**config.mk**
```make
export PLATFORM = ihp-sg13g2
export DESIGN_NAME = buf_rr_sched_flat
export DESIGN_NICKNAME = d
export VERILOG_FILES = /design/src/rtl/buf_rr_sched_if.sv /design/src/rtl/buf_rr_sched.sv /design/src/flat_wrapper.sv
export SDC_FILE = /design/constraint.sdc
export NUM_CORES = 1
export LEC_CHECK = 0
export ABC_CLOCK_PERIOD_IN_PS = 1520
export BUFFER_PORTS_ARGS = -buffer_cell sg13g2_buf_1
export CAP_MARGIN = 20
export CORE_MARGIN = 22
export CORE_UTILIZATION = 55
export DETAILED_ROUTE_END_ITERATION = 10
export PLACE_DENSITY_LB_ADDON = 0.12
export SYNTH_ARGS = -nofsm -noshare
export SYNTH_HDL_FRONTEND = slang
export SYNTH_SLANG_ARGS = --single-unit
```
**constraint.sdc**
```tcl
create_clock -name clk -period 1.52 [get_ports clk]
set_clock_uncertainty 0.1 [all_clocks]
set_input_delay 0.228 -clock clk [delete_from_list [all_inputs] [get_ports clk]]
set_output_delay 0.228 -clock clk [all_outputs]
set_load 0.02 [all_outputs]
```
**src/rtl/buf_rr_sched_if.sv**
```systemverilog
// Handshake bundle for buf_rr_sched: requester write side, consumer read side and status.
// The slave modport is the scheduler's view; the master modport is the environment's view.
interface buf_rr_sched_if #(
  parameter int WIDTH = 8,
  parameter int DEPTH = 4,
  parameter int NREQ  = 2
);
  logic [NREQ-1:0]            req_valid;
  logic [NREQ*WIDTH-1:0]      req_data;
  logic [NREQ-1:0]            req_ready;
  logic                       out_valid;
  logic [WIDTH-1:0]           out_data;
  logic [$clog2(NREQ)-1:0]    out_src;
  logic                       out_ready;
  logic [$clog2(DEPTH+1)-1:0] count;
  logic [1:0]                 state;

  modport slave (
    input  req_valid, req_data, out_ready,
    output req_ready, out_valid, out_data, out_src, count, state
  );

  modport master (
    output req_valid, req_data, out_ready,
    input  req_ready, out_valid, out_data, out_src, count, state
  );
endinterface

```
**src/rtl/buf_rr_sched.sv**
```systemverilog
// Round-robin scheduler feeding NREQ requesters into one shared DEPTH-entry circular buffer.
// Each head entry carries the writer's index; status is the occupancy count plus a registered state.
module buf_rr_sched #(
  parameter int WIDTH = 8,
  parameter int DEPTH = 4,
  parameter int NREQ  = 2
) (
  input logic             clk,
  input logic             rst,
  buf_rr_sched_if.slave   bus
);
  localparam int AW = $clog2(DEPTH);
  localparam int SW = $clog2(NREQ);
  localparam int CW = $clog2(DEPTH+1);

  typedef enum logic [1:0] {
    IDLE   = 2'b00,
    ACTIVE = 2'b01,
    FULL   = 2'b10
  } state_t;

  logic [WIDTH-1:0] r_mem_data [DEPTH];
  logic [SW-1:0]    r_mem_src  [DEPTH];
  logic [AW-1:0]    r_wr_ptr;
  logic [AW-1:0]    r_rd_ptr;
  logic [CW-1:0]    r_count;
  logic [SW-1:0]    r_prio;
  state_t           r_state;

  logic [WIDTH-1:0] w_req_word [NREQ];
  logic             w_full;
  logic             w_empty;
  logic [NREQ-1:0]  w_grant;
  logic [SW-1:0]    w_gidx;
  logic             w_found;
  logic [SW:0]      w_sum;
  logic             w_wr;
  logic             w_pop;
  logic [CW-1:0]    w_count_next;
  logic [SW-1:0]    w_prio_next;
  state_t           w_state_next;

  generate
    for (genvar gi = 0; gi < NREQ; gi++) begin : g_unpack
      assign w_req_word[gi] = bus.req_data[gi*WIDTH +: WIDTH];
    end
  endgenerate

  assign w_full  = (r_count == CW'(DEPTH));
  assign w_empty = (r_count == '0);

  // Search upward from r_prio modulo NREQ; first valid requester wins.
  always_comb begin
    w_gidx  = '0;
    w_found = 1'b0;
    w_sum   = '0;
    for (int k = 0; k < NREQ; k++) begin
      w_sum = {1'b0, r_prio} + (SW+1)'(k);
      if (w_sum >= (SW+1)'(NREQ)) begin
        w_sum = w_sum - (SW+1)'(NREQ);
      end
      if (!w_found && bus.req_valid[w_sum[SW-1:0]]) begin
        w_found = 1'b1;
        w_gidx  = w_sum[SW-1:0];
      end
    end
  end

  // A full buffer never grants, even if the head is popped this cycle.
  assign w_wr  = w_found && !w_full && !rst;
  assign w_pop = !w_empty && bus.out_ready;

  always_comb begin
    w_grant = '0;
    if (w_wr) begin
      w_grant[w_gidx] = 1'b1;
    end
  end

  always_comb begin
    w_count_next = r_count;
    if (w_wr && !w_pop) begin
      w_count_next = r_count + CW'(1);
    end else if (!w_wr && w_pop) begin
      w_count_next = r_count - CW'(1);
    end
  end

  assign w_prio_next = (w_gidx == SW'(NREQ-1)) ? '0 : w_gidx + SW'(1);

  always_comb begin
    w_state_next = ACTIVE;
    if (w_count_next == '0) begin
      w_state_next = IDLE;
    end else if (w_count_next == CW'(DEPTH)) begin
      w_state_next = FULL;
    end
  end

  always_ff @(posedge clk or posedge rst) begin
    if (rst) begin
      r_wr_ptr <= '0;
      r_rd_ptr <= '0;
      r_count  <= '0;
      r_prio   <= '0;
      r_state  <= IDLE;
    end else begin
      if (w_wr) begin
        r_wr_ptr <= r_wr_ptr + AW'(1);
        r_prio   <= w_prio_next;
      end
      if (w_pop) begin
        r_rd_ptr <= r_rd_ptr + AW'(1);
      end
      r_count <= w_count_next;
      r_state <= w_state_next;
    end
  end

  // Storage is left unreset; entries are only observable once counted as occupied.
  always_ff @(posedge clk) begin
    if (w_wr) begin
      r_mem_data[r_wr_ptr] <= w_req_word[w_gidx];
      r_mem_src[r_wr_ptr]  <= w_gidx;
    end
  end

  assign bus.req_ready = w_grant;
  assign bus.out_valid = !w_empty;
  assign bus.out_data  = r_mem_data[r_rd_ptr];
  assign bus.out_src   = r_mem_src[r_rd_ptr];
  assign bus.count     = r_count;
  assign bus.state     = r_state;
endmodule
```
**src/flat_wrapper.sv**
```systemverilog
// flat-port wrapper written by rule: the top's interface ports become plain ports
module buf_rr_sched_flat 
#(
  parameter int WIDTH = 8,
  parameter int DEPTH = 4,
  parameter int NREQ  = 2
)
  (clk, rst, bus_req_valid, bus_req_data, bus_out_ready, bus_req_ready, bus_out_valid, bus_out_data, bus_out_src, bus_count, bus_state);
  buf_rr_sched_if #(.WIDTH(WIDTH), .DEPTH(DEPTH), .NREQ(NREQ)) bus_i ();
  input logic clk;
  input logic rst;
  input wire logic [$bits(bus_i.req_valid)-1:0] bus_req_valid;
  input wire logic [$bits(bus_i.req_data)-1:0] bus_req_data;
  input wire logic [$bits(bus_i.out_ready)-1:0] bus_out_ready;
  output wire logic [$bits(bus_i.req_ready)-1:0] bus_req_ready;
  output wire logic [$bits(bus_i.out_valid)-1:0] bus_out_valid;
  output wire logic [$bits(bus_i.out_data)-1:0] bus_out_data;
  output wire logic [$bits(bus_i.out_src)-1:0] bus_out_src;
  output wire logic [$bits(bus_i.count)-1:0] bus_count;
  output wire logic [$bits(bus_i.state)-1:0] bus_state;
  assign bus_i.req_valid = bus_req_valid;
  assign bus_i.req_data = bus_req_data;
  assign bus_i.out_ready = bus_out_ready;
  assign bus_req_ready = bus_i.req_ready;
  assign bus_out_valid = bus_i.out_valid;
  assign bus_out_data = bus_i.out_data;
  assign bus_out_src = bus_i.out_src;
  assign bus_count = bus_i.count;
  assign bus_state = bus_i.state;
  buf_rr_sched #(.WIDTH(WIDTH), .DEPTH(DEPTH), .NREQ(NREQ)) u_core (.clk(clk), .rst(rst), .bus(bus_i));
endmodule
```
==> impl_metrics.toml, run 1 <==
[synth]
synth-simple-area-share_pct = 6.71
seq_area_frac_synth_pct = 55.9
synth.area.top_cells = "dfrbpq_1, mux2_1, mux4_1"
yosys_warnings = 1
synth_top_area_cell = "dfrbpq_1"
synthXorXnorAreaFrac_pct = 1.80
synth_compound_area_share_pct = 3.15
syn_area_sq_um = 4030
synth_comb_area_leader = "multiplexers"
ys_seq_elements = 46
synthMuxAreaShare_pct = 28.8
synth.avg_cell_area_sq_um = 24.9
synthCells = 162
ys_types = 27
synth_top_area_share_pct = 55.9

[detailed_routing]
routedLengthmetal2_um = 4030
via_per_inst = 5.69
vias = 1446
drc = 0
wirelength_um = 7050
dr_wl_metal4_um = 53
ant_nets = 0
wl_per_cell_um = 27.7
wl_metal3_um = 2960
drt_pre_antenna_iters = 4
first_iter_violations = 65

[job]
cap_violations = 0

[critical_path]
endpoint_kind = "output port"
worstReg2RegStart = "u_core.bus.count[0]$_DFF_PP0_"
critPathKind = "reg2out"
cp-startpoint = "u_core.bus.count[0]$_DFF_PP0_"
crit_arrival_ps = 1040
critical_path.endpoint = "bus_req_ready[1]"
cp_max_fo = 5
rr_endpoint = "u_core.r_mem_data[0][6]$_DFFE_PP_"
regToRegSetupSlack_ps = 160
reg2regPathDepth = 7
start_kind = "flop"
crit_required_ps = 1190

[floorplan]
taps = 0
rows = 22
dieArea_sq_um = 16800
initial_core_util_pct = 56.7
die_x_um = 130
die_h_um = 130
io_pins = 38
core-area_sq_um = 7110

[sta]
setup_violations = 0
slew_headroom_pct = 90.5
slew_violations = 0
finalHoldViolations = 0
max_freq_mhz = 732
rsz0062_at_grt = "no"
fin_tns_setup_ps = 0
fin_hold_ws_ps = 220
period_minus_slack_ps = 1370
drv_fanout = 0
tightest_slew_ps = 239
period_share_pct = 89.9

[grt]
antenna_found_initial = 0
grt_start_max_net_pins = 9
gr-total-overflow = 0
grt_use_total_pct = 5.92
grt_pass1_vias = 1584
grt_pass1_wl_um = 11000

[cts]
htreeDepth = 3
cts_tree = "built"
cts_inserted_buffers = 9
clk_latency_ps = 230
hold_buffers = 0
clock-sinks = 46
root_buffer = "buf_4"
clkSlewWorstSetupHoldPaths_ps = 50
clockBufferDepth = 2

[status]
status = "completed"

[placed_design]
io_buffers = 37
postPlaceCellArea_sq_um = 4600
gp_congestion = 0.502
dp_hpwl_um = 5470

[hold_path]
hp-class = "reg2reg"

[pwr]
p_total_mw = 4.65
vdd_drop_max_uv = 5730
p_leak_nw = 175
pwr_density_cell_nw_per_um2 = 978

[finish]
layout-drive-gt1-share_pct = 6.69
area_growth_pct = 18.0
fin_nets = 275
n_fill_cell = 326
stdcell_area_sq_um = 4760
final_util_pct = 67.0
insertedDiodeCount = 0
-- synthesized netlist by cell type, drive strengths merged --
cell,count
dfrbpq,46
mux2,45
buf,11
mux4,9
nor2,6
inv,5
nand2,5
a21oi,4
nor3,4
xnor2,4
a221oi,3
and2,2
and4,2
nand3,2
nand3b,2
nor2b,2
o21ai,2
or3,2
a21o,1
a22oi,1
nand2b,1
nor4,1
tiehi,1
xor2,1
-- per-layer routing --
layer | part of all wire [%] | GRT usage [%]
Metal5 | 0 | 0
Metal4 | 0.75 | 0
Metal3 | 42 | 8.99
Metal2 | 57 | 15.5
-- through the flow --
stage / cells / setup WS [ps]
final: 254 / 154
after global routing: 254 / 56.7
after CTS: 252 / 3.91
after detailed placement: 241 / 104
after global placement: 241 / 124
after floorplan: 197 / 342
-- cell families (layout without fill, tap and decap cells) --
family / after synthesis / in the layout
DFF: 46 / 46
AOI/OAI and AO/OA: 11 / 11
buffers and inverters: 16 / 73
xor gates and xnor gates: 5 / 5
and+or+nand+nor: 29 / 29
other: 1 / 36
muxes: 54 / 54
-- worst min path at each step --
stage | cells after the start | start | slack, ps | to
after floorplan | 2 | u_core.r_prio$_DFFE_PP0P_ | 180 | u_core.r_prio$_DFFE_PP0P_
after global placement | 2 | u_core.r_prio$_DFFE_PP0P_ | 190 | u_core.r_prio$_DFFE_PP0P_
after detailed placement | 2 | u_core.r_prio$_DFFE_PP0P_ | 200 | u_core.r_prio$_DFFE_PP0P_
after CTS | 2 | rst | 220 | u_core.r_prio$_DFFE_PP0P_
after global routing | 2 | rst | 230 | u_core.r_prio$_DFFE_PP0P_
final | 2 | u_core.r_prio$_DFFE_PP0P_ | 220 | u_core.r_prio$_DFFE_PP0P_
-- worst max-delay path, cell delays in order (launching register included) --
cell and delay [ps]:
dfrbpq_1 240, nor2_1 100, a221oi_1 140, buf_2 110, and2_1 90, buf_1 130
-- layout make-up --
class                      instances  area, sq um  share of cell area (%)
tie                               36          261                    5.49
timing repair buffer              57          445                    9.34
clock inverter                     2         10.9                   0.229
clock buffer                       9          131                    2.74
inverter                           5         27.2                   0.572
sequential                        46         2260                    47.4
multi-input combinational         99         1630                    34.2
-- state kept, by name, indices dropped and copies added (netlist names) --
name               count
u_core.bus.state       2
u_core.r_rd_ptr        2
u_core.bus.count       3
u_core.r_mem_data     32
u_core.r_prio          1
u_core.r_wr_ptr        2
u_core.r_mem_src       4
-- cells in the final DEF, fill, tap and decap left out, drive strengths merged, types with 3 or more instances in the layout --
| master | n |
|---|---|
| inv | 7 |
| a21oi | 4 |
| xnor2 | 4 |
| a221oi | 3 |
| nor3 | 4 |
| dfrbpq | 46 |
| nand2 | 5 |
| tiehi | 36 |
| nor2 | 6 |
| buf | 66 |
| mux2 | 45 |
| mux4 | 9 |
-- timing repair --
action,4_1_cts,5_1_grt
setup buffers,0,2
setup endpoints to repair,0,4
resized for setup,0,2
-- report_power, final --
part           internal [mW]  switching (mW)  total (mW)
Sequential              2.44           0.257        2.69
Combinational          0.828           0.650        1.48
Clock                  0.222           0.259       0.481
Power figures use the tool's default switching activity.
==> run 2: changes to the inputs <==
--- a/config.mk
+++ b/config.mk
@@ -5,7 +5,7 @@
 export SDC_FILE = /design/constraint.sdc
 export NUM_CORES = 1
 export LEC_CHECK = 0
-export ABC_CLOCK_PERIOD_IN_PS = 1520
+export ABC_CLOCK_PERIOD_IN_PS = 1300
 export BUFFER_PORTS_ARGS = -buffer_cell sg13g2_buf_1
 export CAP_MARGIN = 20
 export CORE_MARGIN = 22
==> constraint.sdc (replaced) <==
create_clock -name clk -period 1.3 [get_ports clk]
set_clock_uncertainty 0.1 [all_clocks]
set_input_delay 0.195 -clock clk [delete_from_list [all_inputs] [get_ports clk]]
set_output_delay 0.195 -clock clk [all_outputs]
set_load 0.02 [all_outputs]
==> run 2 against run 1 <==
Against the previous run:
- clock power is 18% higher
- critical endpoint unchanged
- critical path depth did not move
- global-route usage decreased by 0.15 points
- largest cell class unchanged
- via count up 3.7%
- routed wire length is 2.3% lower
- combinational power up 20%
- die area unchanged
- power is 18% higher
- flip-flop and latch count unchanged
==> impl_metrics.toml, run 2 (same netlist as run 1, synthesis figures left out) <==
[cts]
clockBufferDepth = 2
cts_tree = "built"
cts_inserted_buffers = 9
root_buffer = "buf_4"
clk_latency_ps = 230
clkSlewWorstSetupHoldPaths_ps = 50
clock-sinks = 46
htreeDepth = 3

[placed_design]
postPlaceCellArea_sq_um = 4660
dp_hpwl_um = 5340
gp_congestion = 0.505
dp.cells = 249
io_buffers = 37
pre_cts_ws_ps = -24.9

[sta]
fin_hold_ws_ps = 166
slew_violations = 0
max_freq_mhz = 805
setup_ws_ps = 57.9
finalHoldViolations = 0
rsz0062_at_grt = "yes"
drv_fanout = 0
slew_headroom_pct = 91.8
period_minus_slack_ps = 1240
fin_tns_setup_ps = 0
period_share_pct = 95.5
setup_violations = 0
tightest_slew_ps = 205

[critical_path]
max_stage_delay_ps = 190
crit_path_cell_trace = "nor2_2, a221oi_1, buf_1, and2_2, buf_8"
worst_path_dominant_cell_family = "buffers and inverters"
critPathKind = "reg2out"
cp_slowest_cell = "dfrbpq_2"
path_buf_inv = 2
crit_required_ps = 1000
start_kind = "flop"
crit_arrival_ps = 950
endpoint_kind = "output port"
cp_max_fo = 3

[finish]
final_util_pct = 68.5
layout-drive-gt1-share_pct = 10.2
layout_commonest_cell = "buf_1"
largest_reg_flops = 32
stdcell_count = 265
fin_nets = 286
insertedDiodeCount = 0
top_register = "u_core.r_mem_data"
stdcell_area_sq_um = 4870
area_growth_pct = 20.7
layout_common_cells = "buf_1, mux2_1, dfrbpq_1"

[pwr]
swShare_pct = 24.7
p_sw_mw = 1.35
vdd_drop_max_uv = 4930
p_leak_nw = 172
p_total_mw = 5.48
internal_power_mw = 4.13
clockPowerShare_pct = 10.4
pwr-share-comb_pct = 32.4
seqPwrFrac_pct = 57.3
pwr_density_cell_nw_per_um2 = 1130

[grt]
grt_start_max_net_pins = 9
grt_pass1_vias = 1608
antenna_found_initial = 0
grt_pass1_wl_um = 10700
grt_use_total_pct = 5.77
gr-total-overflow = 0

[detailed_routing]
via_per_inst = 5.66
wirelength_um = 6880
routedLengthmetal2_um = 3820
drt_pre_antenna_iters = 4
ant_nets = 0
wl_per_cell_um = 26.0
dr_wl_metal4_um = 105
vias = 1500
drc = 0
first_iter_violations = 94
wl_metal3_um = 2960

[job]
cap_violations = 0

[floorplan]
die_h_um = 130
initial_core_util_pct = 56.7
die_x_um = 130
core-area_sq_um = 7110
rows = 22
taps = 0
dieArea_sq_um = 16800
io_pins = 38

[status]
status = "completed"

[hold_path]
hp-class = "in2reg"
==> run 2: cell count changes in the layout (fill, tap and decap cells not counted), sizes merged <==
| cell | change |
|---|---|
| buf | +11 |
==> run 2: worst paths after layout <==
check	startpoint	endpoint	slack, ps	depth (start not counted)
min reg2reg	u_core.r_prio$_DFFE_PP0P_	u_core.r_prio$_DFFE_PP0P_	220	2
max	u_core.bus.count[0]$_DFF_PP0_	bus_req_ready[1]	60	5
min in group asynchronous	rst	u_core.bus.count[1]$_DFF_PP0_	260	3
min	bus_out_ready	u_core.bus.count[1]$_DFF_PP0_	170	3
max in group asynchronous	rst	u_core.r_wr_ptr[1]$_DFFE_PP0P_	570	4
max reg2reg	u_core.bus.count[0]$_DFF_PP0_	u_core.r_mem_data[2][5]$_DFFE_PP_	90	6
==> run 2: worst register-to-register path, stage delays in order, from the launching register on <==
cell and delay (ps):
dfrbpq_2 190, nor2_2 50, a221oi_1 160, buf_1 150, nand3b_1 140, buf_2 160, mux2_1 150
==> run 2: timing repair <==
action                                  in CTS  in global routing
hold buffers                                 0                  0
hold endpoints to repair                     0                  0
cloned                                       0                  0
pin swaps                                    1                  1
setup buffers                                1                  4
gates resized for setup                      3                  7
endpoints found under the setup margin       8                 34
==> run 2: power by group through the flow <==
| stage | clock [mW] | sequential (mW) | combinational, mW |
|---|---|---|---|
| after floorplan | 0 | 3.07 | 1.33 |
| after global placement | 0 | 3.14 | 1.73 |
| after detailed placement | 0 | 3.16 | 1.77 |
| after CTS | 0.582 | 3.14 | 1.78 |
| after global routing | 0.628 | 3.20 | 1.92 |
| final | 0.568 | 3.14 | 1.77 |
==> run 2: layout make-up <==
cell class / count / area, sq um
Fill cell: 315 / 2240
Clock inverter: 2 / 10.9
Tie cell: 36 / 261
Timing Repair Buffer: 68 / 541
Clock buffer: 9 / 131
Multi-Input combinational cell: 99 / 1630
Sequential cell: 46 / 2260
Inverter: 5 / 27.2
==> run 2: per-layer routing <==
layer   vias up  track usage, %  share of wire [%]
Metal4        0               0                1.5
Metal5        -               0                  0
Metal1      803               -                  -
Metal2      674            14.8                 56
Metal3       23            8.99                 43
==> run 3: changes to the inputs <==
--- a/config.mk
+++ b/config.mk
@@ -11,7 +11,9 @@
 export CORE_MARGIN = 22
 export CORE_UTILIZATION = 55
 export DETAILED_ROUTE_END_ITERATION = 10
+export MAX_ROUTING_LAYER = Metal4
 export PLACE_DENSITY_LB_ADDON = 0.12
+export REMOVE_ABC_BUFFERS = 1
 export SYNTH_ARGS = -nofsm -noshare
 export SYNTH_HDL_FRONTEND = slang
 export SYNTH_SLANG_ARGS = --single-unit
==> constraint.sdc (replaced) <==
create_clock -name clk -period 1.3 [get_ports clk]
set_clock_uncertainty 0.1 [all_clocks]
set_input_delay 0 -clock clk [delete_from_list [all_inputs] [get_ports clk]]
set_output_delay 0 -clock clk [all_outputs]
set_load 0.02 [all_outputs]
==> run 3 against run 2 <==
Against the previous run:
- flip-flop and latch count did not move
- power about the same
- critical path depth rose by 2
- clock-buffer cell count did not move
- sequential share of layout area fell by 0.16 points
- global-route usage grew 2.3 points
- hold slack got worse by 150 ps
- register-to-register slack got worse by 20 ps
- utilization up 0.077 points
- final cell count decreased by 1.9%
- via count grew 0.73%
- sequential power is essentially flat
- largest cell class unchanged
- largest power group unchanged
- highest routed layer unchanged
==> impl_metrics.toml, run 3 (same netlist as run 1, synthesis figures left out) <==
[sta]
max_freq_mhz = 814
drv_fanout = 0
period_share_pct = 94.5
slew_headroom_pct = 90.5
fin_tns_setup_ps = 0
slew_violations = 0
period_minus_slack_ps = 1230
tightest_slew_ps = 237
finalHoldViolations = 0
fin_hold_ws_ps = 12.5
setup_violations = 0

[finish]
n_fill_cell = 318
layout_common_cells = "buf_1, mux2_1, dfrbpq_1"
fin_nets = 281
area_growth_pct = 20.9
layout-drive-gt1-share_pct = 9.23
insertedDiodeCount = 0
layout_commonest_cell = "buf_1"
stdcell_count = 260
largest_reg_flops = 32
final_util_pct = 68.6
top_register = "u_core.r_mem_data"

[cts]
cts_inserted_buffers = 9
clockBufferDepth = 2
root_buffer = "buf_4"
clkSlewWorstSetupHoldPaths_ps = 40
clock-sinks = 46
cts_tree = "built"
clk_latency_ps = 230
htreeDepth = 3

[detailed_routing]
drt_pre_antenna_iters = 4
via_per_inst = 5.81
first_iter_violations = 113
vias = 1511
wl_per_cell_um = 26.7
ant_nets = 0
drc = 0
wirelength_um = 6940

[grt]
grt_pass1_wl_um = 10900
gr-total-overflow = 0
grt_pass1_vias = 1649
grt_start_max_net_pins = 9
grt_use_total_pct = 8.07
antenna_found_initial = 0

[critical_path]
reg2regPathDepth = 6
worst_path_dominant_cell_family = "buffers and inverters"
critPathKind = "in2out"
cp-startpoint = "rst"
path_depth = 7
crit_required_ps = 1200
regToRegSetupSlack_ps = 70
endpoint_kind = "output port"
max_stage_delay_ps = 370
rr_endpoint = "u_core.r_mem_data[3][3]$_DFFE_PP_"
cp_max_fo = 5
cpMostUsedCell = "buf_1"
crit_arrival_ps = 1130
start_kind = "primary input"
cp_slowest_cell = "dlygate4sd3_1"
worstReg2RegStart = "u_core.bus.count[0]$_DFF_PP0_"
path_buf_inv = 4
critical_path.endpoint = "bus_req_ready[0]"
crit_path_cell_trace = "dlygate4sd3_1, buf_1, inv_1, o21ai_1, a21o_1, nor2_1, buf_1"

[pwr]
p_leak_nw = 171
vdd_drop_max_uv = 9440
pwr_density_cell_nw_per_um2 = 1130

[floorplan]
die_h_um = 130
taps = 0
die_x_um = 130
initial_core_util_pct = 56.7
io_pins = 38
dieArea_sq_um = 16800
core-area_sq_um = 7110
rows = 22

[placed_design]
io_buffers = 37
dp.cells = 242
dp_hpwl_um = 5260
gp_congestion = 0.628

[job]
cap_violations = 0

[status]
status = "completed"

[hold_path]
hp-class = "in2reg"
## run 3: cell count changes in the layout (fill, tap and decap cells not counted), sizes merged
cell,previous run,this run
dlygate4sd3,0,4
buf,77,68
## run 3: how the worst min path moves through the flow
stage / startpoint / end / slack, ps / depth (start not counted)
2_1_floorplan: bus_out_ready / u_core.r_rd_ptr[1]$_DFFE_PP0P_ / 20 / 2
3_3_place_gp: bus_out_ready / u_core.r_rd_ptr[1]$_DFFE_PP0P_ / 150 / 3
3_5_place_dp: u_core.bus.state[0]$_DFF_PP0_ / bus_state[0] / 170 / 1
4_1_cts: bus_req_data[11] / u_core.r_mem_data[2][3]$_DFFE_PP_ / 2 / 3
5_1_grt: bus_req_data[10] / u_core.r_mem_data[3][2]$_DFFE_PP_ / 4 / 3
6_report: bus_req_data[13] / u_core.r_mem_data[2][5]$_DFFE_PP_ / 10 / 3
## run 3: through the flow
stage,worst slack (ps),power (mW),cell area (sq um)
6_report,72.1,5.48,4870
5_1_grt,-12.1,5.75,4870
4_1_cts,17.0,5.49,4800
3_5_place_dp,4.54,4.92,4600
3_3_place_gp,74.7,4.85,4600
2_1_floorplan,-384,4.35,4170
## run 3: timing repair
item                                    in CTS  in global routing
hold endpoints to repair                     8                  1
resized for setup                            1                 11
setup buffers                                0                  3
hold buffers                                 3                  1
endpoints found under the setup margin       4                 37
pin swaps                                    0                  2
gates cloned                                 0                  0
## run 3: final cells by class
cell class,instances,area [sq um],area share [%]
clock inverter,2,10.9,0.223
tie,36,261,5.36
clock buffer,9,131,2.68
timing repair buffer,63,553,11.4
inverter,5,27.2,0.558
multi-input combinational,99,1630,33.5
sequential,46,2260,46.3
## run 3: tightest hold or removal path: cells and delay by family
kind,cells,cell delay [ps]
muxes,2,240
buffers and inverters,1,50
## run 3: power by group
| part | internal, mW | switching [mW] | total [mW] |
|---|---|---|---|
| combinational | 1.02 | 0.771 | 1.79 |
| clock | 0.259 | 0.301 | 0.560 |
| sequential | 2.85 | 0.285 | 3.14 |
## run 3: layer usage
layer   vias up  part of all wire (%)  wire length, um  global-route usage (%)
Metal1      791                     -                -                       -
Metal2      688                    58             4000                    15.7
Metal3       32                    40             2790                    8.41
Metal4        0                   2.0              142                       0
Metal5        -                     0                0                       -
